**src/rtl/mem_port_arbiter.sv**
```systemverilog
// mem_port_arbiter
// Shares one D$ request port between the store queue head and the load queue.
// One request is in flight at a time: IDLE grants, ISSUE presents the latched
// request to the D$, WAIT_RESP (loads only) waits for the returned data.
//
// Handshake semantics (all valid/ready pairs in this block):
//   A transfer happens in a cycle where valid and ready are both high. Once
//   valid is raised, valid and every payload field stay constant until that
//   transfer. Here the "ready" toward the queues is the combinational
//   sq_req_accept / lq_req_accept pulse, and dc_req_ready is the D$ side ready.
//
// Command encoding on dc_req_cmd: 0 = no request, 1 = MEM_LOAD, 2 = MEM_STORE.
module mem_port_arbiter #(
  parameter int SQ_SIZE      = 128,
  parameter int SQ_LOW_WATER = 2,
  parameter int STARVE_LIMIT = 4,
  parameter int LQ_TAG_W     = 4,
  parameter int ADDR_W       = 32,
  parameter int SIZE_W       = 2,
  parameter int DATA_W       = 64,
  localparam int FREE_W      = $clog2(SQ_SIZE + 1),
  localparam int STARVE_W    = $clog2(STARVE_LIMIT + 1)
) (
  input  logic                clock,
  input  logic                reset,
  // store queue side
  input  logic                sq_req_valid,
  input  logic [ADDR_W-1:0]   sq_req_addr,
  input  logic [SIZE_W-1:0]   sq_req_size,
  input  logic [DATA_W-1:0]   sq_store_data,
  input  logic [FREE_W-1:0]   sq_free_num_slot,
  output logic                sq_req_accept,
  // load queue side
  input  logic                lq_req_valid,
  input  logic [ADDR_W-1:0]   lq_req_addr,
  input  logic [SIZE_W-1:0]   lq_req_size,
  input  logic [LQ_TAG_W-1:0] lq_req_tag,
  output logic                lq_req_accept,
  // D$ request
  output logic                dc_req_valid,
  output logic [ADDR_W-1:0]   dc_req_addr,
  output logic [SIZE_W-1:0]   dc_req_size,
  output logic [1:0]          dc_req_cmd,
  output logic [DATA_W-1:0]   dc_req_data,
  input  logic                dc_req_ready,
  // D$ response and load completion
  input  logic                dc_resp_valid,
  input  logic [DATA_W-1:0]   dc_resp_data,
  output logic                lq_resp_valid,
  output logic [DATA_W-1:0]   lq_resp_data,
  output logic [LQ_TAG_W-1:0] lq_resp_tag,
  // control and status
  input  logic                flush_i,
  output logic                busy_o,
  // debug visibility of the FSM and fairness counter
  output logic [1:0]          dbg_state,
  output logic [STARVE_W-1:0] dbg_starve_cnt
);

  localparam logic [1:0] MEM_NONE  = 2'd0;
  localparam logic [1:0] MEM_LOAD  = 2'd1;
  localparam logic [1:0] MEM_STORE = 2'd2;

  localparam logic [FREE_W-1:0]   LOW_WATER  = FREE_W'(SQ_LOW_WATER);
  localparam logic [STARVE_W-1:0] STARVE_MAX = STARVE_W'(STARVE_LIMIT);

  typedef enum logic [1:0] {
    IDLE      = 2'd0,
    ISSUE     = 2'd1,
    WAIT_RESP = 2'd2
  } state_t;

  state_t                state;
  logic [STARVE_W-1:0]   starve_cnt;
  logic                  kill;
  logic                  lat_is_store;
  logic [LQ_TAG_W-1:0]   lat_tag;

  // The dc_* registers double as the latched request: loaded at grant,
  // cleared at the D$ handshake, so they read zero whenever not in ISSUE.
  logic                  dc_valid_q;
  logic [ADDR_W-1:0]     dc_addr_q;
  logic [SIZE_W-1:0]     dc_size_q;
  logic [1:0]            dc_cmd_q;
  logic [DATA_W-1:0]     dc_data_q;

  logic                  resp_valid_q;
  logic [DATA_W-1:0]     resp_data_q;
  logic [LQ_TAG_W-1:0]   resp_tag_q;

  logic                  store_pri;
  logic                  grant_store;
  logic                  grant_load;

  // Arbitration: the store wins when it is alone, when loads are being
  // squashed, when the SQ is nearly full, or when loads have starved it.
  always_comb begin
    store_pri   = 1'b0;
    grant_store = 1'b0;
    grant_load  = 1'b0;
    store_pri   = !lq_req_valid || flush_i ||
                  (sq_free_num_slot <= LOW_WATER) ||
                  (starve_cnt >= STARVE_MAX);
    if ((state == IDLE) && !reset) begin
      grant_store = sq_req_valid && store_pri;
      grant_load  = lq_req_valid && !flush_i && !grant_store;
    end
  end

  // Control FSM with latched request, fairness counter, kill flag and the
  // registered load completion.
  always_ff @(posedge clock) begin
    if (reset) begin
      state        <= IDLE;
      starve_cnt   <= '0;
      kill         <= 1'b0;
      lat_is_store <= 1'b0;
      lat_tag      <= '0;
      dc_valid_q   <= 1'b0;
      dc_addr_q    <= '0;
      dc_size_q    <= '0;
      dc_cmd_q     <= MEM_NONE;
      dc_data_q    <= '0;
      resp_valid_q <= 1'b0;
      resp_data_q  <= '0;
      resp_tag_q   <= '0;
    end else begin
      // completion is a single-cycle pulse
      resp_valid_q <= 1'b0;
      resp_data_q  <= '0;
      resp_tag_q   <= '0;
      case (state)
        IDLE: begin
          kill <= 1'b0;
          if (grant_store) begin
            starve_cnt   <= '0;
            lat_is_store <= 1'b1;
            lat_tag      <= '0;
            dc_valid_q   <= 1'b1;
            dc_addr_q    <= sq_req_addr;
            dc_size_q    <= sq_req_size;
            dc_cmd_q     <= MEM_STORE;
            dc_data_q    <= sq_store_data;
            state        <= ISSUE;
          end else if (grant_load) begin
            // only count loads that actually made a store wait
            if (sq_req_valid && (starve_cnt < STARVE_MAX)) begin
              starve_cnt <= starve_cnt + STARVE_W'(1);
            end
            lat_is_store <= 1'b0;
            lat_tag      <= lq_req_tag;
            dc_valid_q   <= 1'b1;
            dc_addr_q    <= lq_req_addr;
            dc_size_q    <= lq_req_size;
            dc_cmd_q     <= MEM_LOAD;
            dc_data_q    <= '0;
            state        <= ISSUE;
          end
        end
        ISSUE: begin
          // a squashed load still finishes its D$ transaction, silently
          if (flush_i && !lat_is_store) begin
            kill <= 1'b1;
          end
          if (dc_req_ready) begin
            dc_valid_q <= 1'b0;
            dc_addr_q  <= '0;
            dc_size_q  <= '0;
            dc_cmd_q   <= MEM_NONE;
            dc_data_q  <= '0;
            if (lat_is_store) begin
              kill  <= 1'b0;
              state <= IDLE;
            end else begin
              state <= WAIT_RESP;
            end
          end
        end
        WAIT_RESP: begin
          if (flush_i) begin
            kill <= 1'b1;
          end
          if (dc_resp_valid) begin
            // a flush arriving with the data also suppresses it
            if (!kill && !flush_i) begin
              resp_valid_q <= 1'b1;
              resp_data_q  <= dc_resp_data;
              resp_tag_q   <= lat_tag;
            end
            kill  <= 1'b0;
            state <= IDLE;
          end
        end
        default: begin
          state <= IDLE;
        end
      endcase
    end
  end

  // Outputs: accepts are combinational; everything else comes from
  // registers and is forced to zero while reset is held.
  assign sq_req_accept  = grant_store;
  assign lq_req_accept  = grant_load;

  assign dc_req_valid   = dc_valid_q && !reset;
  assign dc_req_addr    = reset ? '0 : dc_addr_q;
  assign dc_req_size    = reset ? '0 : dc_size_q;
  assign dc_req_cmd     = reset ? MEM_NONE : dc_cmd_q;
  assign dc_req_data    = reset ? '0 : dc_data_q;

  assign lq_resp_valid  = resp_valid_q && !reset;
  assign lq_resp_data   = reset ? '0 : resp_data_q;
  assign lq_resp_tag    = reset ? '0 : resp_tag_q;

  assign busy_o         = (state != IDLE) && !reset;

  assign dbg_state      = state;
  assign dbg_starve_cnt = starve_cnt;

endmodule

```
**config.mk**
```make
export PLATFORM = asap7
export DESIGN_NAME = mem_port_arbiter
export DESIGN_NICKNAME = d
export VERILOG_FILES = /design/src/rtl/mem_port_arbiter.sv
export SDC_FILE = /design/constraint.sdc
export NUM_CORES = 1
export LEC_CHECK = 0
export ABC_AREA = 1
export BUFFER_PORTS_ARGS = -buffer_cell BUFx2_ASAP7_75t_R
export CAP_MARGIN = 30
export CORE_MARGIN = 2
export CORE_UTILIZATION = 50
export CORNER = TC
export DETAILED_ROUTE_END_ITERATION = 10
export MAX_ROUTING_LAYER = M5
export PLACE_DENSITY_LB_ADDON = 0.3
export SLEW_MARGIN = 20
export SYNTH_ARGS = -nofsm -noshare
export SYNTH_HDL_FRONTEND = slang
export SYNTH_SLANG_ARGS = --single-unit
export TNS_END_PERCENT = 1
```
**constraint.sdc**
```tcl
# times in ps, capacitances in fF
create_clock -name clock -period 410 [get_ports clock]
set_input_delay 82 -clock clock [delete_from_list [all_inputs] [get_ports clock]]
set_output_delay 82 -clock clock [all_outputs]
set_load 1 [all_outputs]
```
**asap7_excerpts/config.mk**
```make
# Excerpt of asap7/config.mk
# A value set with ?= is a default, which the design's own settings replace.
export DONT_USE_CELLS          = *x1p*_ASAP7* *xp*_ASAP7*
export DONT_USE_CELLS          += SDF* ICG*
export MIN_ROUTING_LAYER       ?= M2
export MIN_CLK_ROUTING_LAYER   ?= M4
export MAX_ROUTING_LAYER       ?= M7
```
**asap7_excerpts/tech.lef**
```lef
# Excerpt of asap7/lef/asap7_tech_1x_201209.lef
LAYER M2
  TYPE ROUTING ;
  DIRECTION HORIZONTAL ;
  WIDTH 0.018 ;
  PITCH 0.045 0.036 ;
END M2
LAYER M3
  TYPE ROUTING ;
  DIRECTION VERTICAL ;
  PITCH 0.036 ;
  WIDTH 0.018 ;
END M3
LAYER M4
  TYPE ROUTING ;
  DIRECTION HORIZONTAL ;
  PITCH 0.048 ;
  WIDTH 0.024 ;
END M4
LAYER M5
  TYPE ROUTING ;
  DIRECTION VERTICAL ;
  PITCH 0.048 ;
  WIDTH 0.024 ;
END M5
LAYER M6
  TYPE ROUTING ;
  DIRECTION HORIZONTAL ;
  PITCH 0.064 ;
  WIDTH 0.032 ;
END M6
LAYER M7
  TYPE ROUTING ;
  DIRECTION VERTICAL ;
  PITCH 0.064 ;
  WIDTH 0.032 ;
  TYPE ROUTING ;
  DIRECTION VERTICAL ;
END M7
# Excerpt of asap7/lef/asap7sc7p5t_28_R_1x_220121a.lef
SITE asap7sc7p5t
  CLASS CORE ;
  SIZE 0.054 BY 0.270 ;
END asap7sc7p5t
```
**asap7_excerpts/setRC.tcl**
```tcl
# Excerpt of asap7/setRC.tcl
# Resistance in kohm and capacitance in fF, per um of wire. Final timing uses extracted values instead.
set_layer_rc -layer M2 -resistance 4.62311E-02 -capacitance 1.84542E-01
set_layer_rc -layer M3 -resistance 3.63251E-02 -capacitance 1.53955E-01
set_layer_rc -layer M4 -resistance 2.03083E-02 -capacitance 1.89434E-01
set_layer_rc -layer M5 -resistance 1.93005E-02 -capacitance 1.71593E-01
set_layer_rc -layer M6 -resistance 1.18619E-02 -capacitance 1.76146E-01
set_layer_rc -layer M7 -resistance 1.25311E-02 -capacitance 1.47030E-01
set_wire_rc -signal -resistance 3.23151E-02 -capacitance 1.73323E-01
set_wire_rc -clock -resistance 5.13971E-02 -capacitance 1.44549E-01
```
**asap7_excerpts/cells.lib**
```liberty
/* Parts of the Liberty data used for synthesis and timing (excerpt, values as in the source).
   Cells: for some kinds of gate, the type with the most total area after synthesis. Some cells of
   the worst setup path after synthesis are included. Some of that path's arcs have their delay
   table, in full. All files have the units and conditions of the first. Everything else is left
   out. */
/* asap7/lib/NLDM/asap7sc7p5t_AO_RVT_TT_nldm_211120.lib.gz */
library (asap7sc7p5t_AO_RVT_TT_nldm_211120) {
  delay_model : table_lookup;
  capacitive_load_unit (1,ff);
  leakage_power_unit : "1pW";
  time_unit : "1ps";
  voltage_unit : "1V";
  nom_temperature : 25;
  nom_voltage : 0.7;
  operating_conditions (PVT_0P7V_25C) {
    process : 1;
    temperature : 25;
    voltage : 0.7;
  }
  cell (AOI21x1_ASAP7_75t_R) {
    area : 0.11664;
    leakage_power () {
      value : 126.959;
    }
    pin (Y) {
      direction : output;
      function : "(!A1 * !B) + (!A2 * !B)";
    }
    pin (A1) {
      direction : input;
      capacitance : 1.11252;
    }
    pin (A2) {
      direction : input;
      capacitance : 0.963289;
    }
    pin (B) {
      direction : input;
      capacitance : 1.13437;
    }
  }
}
/* asap7/lib/NLDM/asap7sc7p5t_INVBUF_RVT_TT_nldm_220122.lib.gz */
library (asap7sc7p5t_INVBUF_RVT_TT_nldm_211120) {
  lu_table_template (delay_template_7x7_x1) {
    variable_1 : input_net_transition;
    variable_2 : total_output_net_capacitance;
  }
  cell (BUFx6f_ASAP7_75t_R) {
    area : 0.1458;
    pin (Y) {
      direction : output;
      function : "A";
      timing () {
        related_pin : "A";
        timing_sense : positive_unate;
        timing_type : combinational;
        cell_rise (delay_template_7x7_x1) {
          index_1 ("5, 10, 20, 40, 80, 160, 320");
          index_2 ("2.88, 5.76, 11.52, 23.04, 46.08, 92.16, 184.32");
          values ( \
            "14.6889, 17.1104, 21.3629, 29.3102, 44.8283, 75.684, 137.297", \
            "16.4199, 18.8364, 23.095, 31.0416, 46.5694, 77.4367, 139.047", \
            "19.7255, 22.1322, 26.3731, 34.3126, 49.7557, 80.5637, 142.182", \
            "24.7103, 27.1907, 31.4782, 39.4574, 54.9336, 85.8037, 147.427", \
            "31.5073, 34.1041, 38.4662, 46.4557, 61.9693, 92.7839, 154.335", \
            "40.4254, 43.3018, 47.886, 55.9021, 71.342, 102.21, 164.215", \
            "51.7087, 55.0676, 60.1395, 68.4044, 83.7605, 114.497, 176.085" \
          );
        }
      }
    }
    pin (A) {
      direction : input;
      capacitance : 1.20287;
    }
  }
  cell (INVx2_ASAP7_75t_R) {
    area : 0.05832;
    pin (Y) {
      direction : output;
      function : "!A";
      timing () {
        related_pin : "A";
        timing_sense : negative_unate;
        timing_type : combinational;
        cell_rise (delay_template_7x7_x1) {
          index_1 ("5, 10, 20, 40, 80, 160, 320");
          index_2 ("1.44, 2.88, 5.76, 11.52, 23.04, 46.08, 92.16");
          values ( \
            "6.49347, 9.41474, 15.2047, 26.5584, 49.3146, 94.8683, 185.85", \
            "8.27935, 11.1874, 16.9408, 28.3718, 51.0889, 96.5722, 187.521", \
            "11.0707, 14.8192, 20.7805, 32.1129, 54.7735, 100.292, 191.147", \
            "14.8689, 20.0835, 27.8112, 39.6002, 62.1793, 107.58, 198.812", \
            "20.0249, 27.2426, 38.1003, 53.869, 77.4781, 122.866, 213.88", \
            "27.0267, 36.9854, 52.263, 74.0819, 105.708, 153.744, 243.782", \
            "36.7686, 50.5268, 71.2707, 101.886, 145.512, 209.626, 305.512" \
          );
        }
      }
    }
    pin (A) {
      direction : input;
      capacitance : 1.19281;
    }
  }
}
/* asap7/lib/NLDM/asap7sc7p5t_SEQ_RVT_TT_nldm_220123.lib */
library (asap7sc7p5t_SEQ_RVT_TT_nldm_220123) {
  cell (DFFHQNx1_ASAP7_75t_R) {
    area : 0.2916;
    leakage_power () {
      value : 229.737;
    }
    pin (QN) {
      direction : output;
      function : "IQN";
    }
    pin (CLK) {
      direction : input;
      capacitance : 0.474736;
    }
    pin (D) {
      direction : input;
      capacitance : 0.558822;
    }
    ff (IQN,IQNN) {
      clocked_on : "CLK";
      next_state : "!D";
    }
  }
}
/* asap7/lib/NLDM/asap7sc7p5t_SIMPLE_RVT_TT_nldm_211120.lib.gz */
library (asap7sc7p5t_SIMPLE_RVT_TT_nldm_211120) {
  cell (AND2x2_ASAP7_75t_R) {
    area : 0.08748;
    leakage_power () {
      value : 149.786;
    }
    pin (Y) {
      direction : output;
      function : "(A * B)";
    }
    pin (A) {
      direction : input;
      capacitance : 0.483326;
    }
    pin (B) {
      direction : input;
      capacitance : 0.526322;
    }
  }
  cell (NOR2x1_ASAP7_75t_R) {
    area : 0.08748;
    leakage_power () {
      value : 82.0628;
    }
    pin (Y) {
      direction : output;
      function : "(!A * !B)";
    }
    pin (A) {
      direction : input;
      capacitance : 1.00136;
    }
    pin (B) {
      direction : input;
      capacitance : 1.01718;
    }
  }
}
```
# --- The excerpt's cells in the synthesized netlist ---
synth_cells_by_type:
  columns: ["cell_type", "count", "total_area_um2"]
  rows:
  - ["DFFHQNx1", 181, 52.780]
  - ["NOR2x1", 255, 22.307]
  - ["AOI21x1", 74, 8.631]
  - ["AND2x2", 74, 6.474]
  - ["BUFx6f", 4, 0.583]
  - ["INVx2", 1, 0.058]
  - ["types not in the excerpt (17)", 326, 30.705]
  - ["total", 915, 121.539]

# --- Worst setup path after synthesis, arc by arc ---
# Ideal clock, no wire load.
synth_path_start:
  kind: "input to register"
  input_arrival_ps: 82.0
synth_arcs:
  columns: ["cell_type", "pins", "edges", "in_slew_ps", "fanout", "load_cap_fF", "arc_delay_ps", "out_arrival_ps"]
  rows:
  - ["BUFx3", "A->Y", "fall->fall", 0.0, 6, 3.90, 18.5, 100.5]
  - ["INVx2", "A->Y", "fall->rise", 13.5, 8, 4.19, 15.1, 115.6]
  - ["AND3x1", "C->Y", "rise->rise", 21.0, 1, 1.20, 28.7, 144.3]
  - ["BUFx6f", "A->Y", "rise->rise", 17.0, 6, 5.55, 21.0, 165.2]
  - ["AOI21x1", "A1->Y", "rise->fall", 12.6, 5, 4.87, 22.4, 187.6]
  - ["AOI21x1", "A2->Y", "fall->rise", 36.4, 9, 9.37, 52.4, 240.0]
  - ["BUFx6f", "A->Y", "rise->rise", 87.4, 10, 9.63, 37.9, 277.9]
  - ["AOI21x1", "A2->Y", "rise->fall", 20.5, 1, 1.01, 12.0, 289.9]
  - ["NOR2x1", "B->Y", "fall->rise", 21.0, 1, 0.56, 11.6, 301.6]
synth_path_end:
  t_arrival_ps: 301.6
  t_required_ps: 389.4
  setup_slack_ps: 87.9

==> results.py <==
metrics = {
    "setup_path": {
        "reg2reg_to": "dc_addr_q[0]$_SDFFE_PP0P_",
        "worstPathCellList": "AND2x2 > AND3x1 > INVx1 > AOI21x1 > BUFx2",
        "worstPathArrival_ps": 309,
        "crit_path_max_fanout": 5,
        "path_class": "reg2out",
        "crit_start": "dbg_state[0]$_SDFFE_PP0P_",
        "cp-end-kind": "output pin",
        "ff2ff_setup_slack_ps": 32,
        "r2r-start": "dbg_state[0]$_SDFFE_PP0P_",
        "slowest_delay_ps": 64,
        "reg2reg_depth": 7,
        "crit_slowest_cell": "DFFHQNx1",
        "required_ps": 328,
        "startpoint_type": "flop",
    },
    "cts": {
        "numCtsBuffers": 17,
        "cts.reportedPaths.clkPinSlew_ps": 20,
        "cts_hold_buffers": 0,
        "cts_sinks": 181,
        "clk_path_buf_depth": 2,
        "htree_num_levels": 4,
        "cts.repair.resized": 0,
        "clk_latency_ps": 86,
        "cts_root_buf": "BUFx4",
        "cts_tree": "done",
        "post_cts.repair.setup_buffers": 0,
    },
    "power_and_ir_drop": {
        "pwr-share-clk_pct": 35.9,
        "p_per_area_nw_per_um2": 8310,
        "p_sw_share_pct": 30.0,
        "comb_power_share_pct": 18.9,
        "seqPwrFrac_pct": 45.2,
        "p_int_w": 0.000912,
        "power.switching_w": 0.000391,
        "p_leak_nw": 142,
        "ir_drop_v": 0.00336,
    },
    "sta": {
        "fmax_mhz": 2560,
        "tightest_slew_ps": 262,
        "fin_crit_ps": 391,
        "skew_ps": 7.55,
        "hold_viol": 0,
        "finalSetupTns_ps": 0,
        "worst_slack_ps": 18.6,
        "grt_setup_unrepaired": "no",
        "slew_headroom_pct": 18.2,
        "slew_viol_final": 0,
        "fin_crit_sh_pct": 95.5,
        "setup_viol": 0,
    },
    "worst_hold_path": {
        "hp-class": "in2reg",
        "min_delay_path_depth": 2,
        "hp-start": "dc_resp_data[54]",
        "min_to": "resp_data_q[54]$_SDFF_PP0_",
    },
    "route": {
        "drc": 0,
        "wirelength_um": 3300,
        "via_per_inst": 6.71,
        "drt-initial-drc-count": 218,
        "drt_pass1_iterations": 4,
        "wl_per_cell_um": 2.37,
        "via_count": 9325,
        "postRouteAntennaNets": 0,
    },
    "global_route": {
        "grt_pass1_vias": 8692,
        "grt_pass1_wl_um": 4900,
        "gr-total-overflow": 0,
        "grt_max_degree": 98,
        "grt_usage_pct": 13.1,
    },
    "place": {
        "buffer_ports.inserted": 392,
        "dp_slack_ps": 29.8,
        "place.gp.congestion": 0.612,
        "placed_cell_area_um2": 149,
        "dp_hpwl_um": 2560,
    },
    "layout": {
        "most-common-layout-cells": "BUFx2 (392), NOR2x1 (255), DFFHQNx1 (181)",
        "nets": 1478,
        "syn2layout_area_growth_pct": 29.0,
        "layout_commonest_cell": "BUFx2",
        "stdcell_area_um2": 157,
        "drive_gt1_share_pct": 40.7,
        "n_antenna_cell": 0,
        "fillerInstances": 1275,
    },
    "yosys": {
        "synth.distinct_cells": 23,
        "synth_nets": 1130,
        "yosysSeqAreaShare_pct": 43.4,
        "syn_inst": 915,
        "syn_area_per_cell_um2": 0.133,
        "yosysWarningCount": 1,
        "synth_seq_cells": 181,
        "syn_area_um2": 122,
    },
    "floorplan": {
        "die-area_um2": 384,
        "die_w_um": 19.6,
        "core_um2": 239,
        "die_h_um": 19.6,
        "start_util_pct": 51.0,
        "io_pins": 393,
        "rows": 57,
    },
    "run_status": {
        "status": "finished, final reports clean",
    },
    "run": {
        "maxCapViolCount": 0,
    },
}
## worst max path at each step
stage / to / slack, ps
CTS: lq_req_accept / 15
detailed placement: dc_addr_q[12]$_SDFFE_PP0P_ / 30
global route: lq_req_accept / 3
floorplan: dc_addr_q[0]$_SDFFE_PP0P_ / 88
global placement: dc_addr_q[9]$_SDFFE_PP0P_ / 35
finish: lq_req_accept / 19
## through the flow
step | power [W] | instances | hold WS [ps] | util, %
6_report | 0.00130 | 1390 | 12.0 | 65.8
5_1_grt | 0.00134 | 1390 | 4.70 | 65.8
4_1_cts | 0.00131 | 1390 | 10.8 | 65.8
3_5_place_dp | 0.000857 | 1358 | 65.6 | 62.5
3_3_place_gp | 0.000854 | 1358 | 65.6 | 62.5
2_1_floorplan | 0.000787 | 915 | 63.7 | -
## cell type report
type	count	area, µm²	area share, %
Inverter	21	0.962	0.614
Sequential cell	181	52.8	33.7
Multi-Input combinational cell	635	61.7	39.3
Clock inverter	12	3.57	2.28
Timing Repair Buffer	407	30.4	19.4
Clock buffer	20	4.08	2.60
Tap cell	114	3.32	2.12
## kinds of logic after synthesis
family | share of synthesized area, %
AOI/OAI and AO/OA | 16.5
DFF | 43.4
buffers and inverters | 5.82
and+or+nand+nor | 34.2
## flip-flops by register name (all words and copies together) (netlist names)
register / cells
dc_size_q: 2
dc_data_q: 64
resp_valid_q: 1
resp_data_q: 64
kill: 1
lat_tag: 4
dbg_starve_cnt: 3
resp_tag_q: 4
dbg_state: 2
dc_valid_q: 1
lat_is_store: 1
dc_addr_q: 32
dc_cmd_q: 2
## routing by layer
metal | GRT usage, % | wire, µm | vias up
M7 | - | 0 | -
M6 | - | 0 | 0
M5 | 6.04 | 343 | 0
M4 | 5.80 | 454 | 252
M3 | 17.7 | 1370 | 663
M2 | 20.4 | 1140 | 4752
M1 | - | - | 3658
## critical path: cells and delay by family (launching register included)
family                 cells  cell delay, ps
AND/OR/NAND/NOR            2              70
buffers and inverters      2              52
AO/OA/AOI/OAI              1              37
flip-flops                 1              64
## power groups by stage
stage | Sequential [W] | Clock (W) | Combinational (W)
4_1_cts | 0.000589 | 0.000473 | 0.000249
5_1_grt | 0.000589 | 0.000489 | 0.000260
6_report | 0.000588 | 0.000468 | 0.000247
2_1_floorplan | 0.000608 | 0 | 0.000179
3_5_place_dp | 0.000609 | 0 | 0.000248
3_3_place_gp | 0.000608 | 0 | 0.000246
## synth_stat cells
library cell,count,area (µm²)
INVx2,1,0.0583
BUFx6f,4,0.583
NAND2x1,7,0.612
BUFx3,6,0.525
DFFHQNx1,181,52.8
AND3x1,72,6.30
INVx3,1,0.0729
BUFx5,1,0.117
NAND3x1,34,5.45
OA21x2,3,0.306
AOI22x1,4,0.583
NOR3x1,1,0.160
OR3x1,1,0.0875
AO32x1,1,0.117
OAI21x1,38,4.43
INVx1,19,0.831
NOR2x1,255,22.3
AND2x2,74,6.47
BUFx2,67,4.88
OR4x1,1,0.102
OR2x2,1,0.0875
AO21x1,69,6.04
AOI21x1,74,8.63
Power figures use the tool's default switching activity.
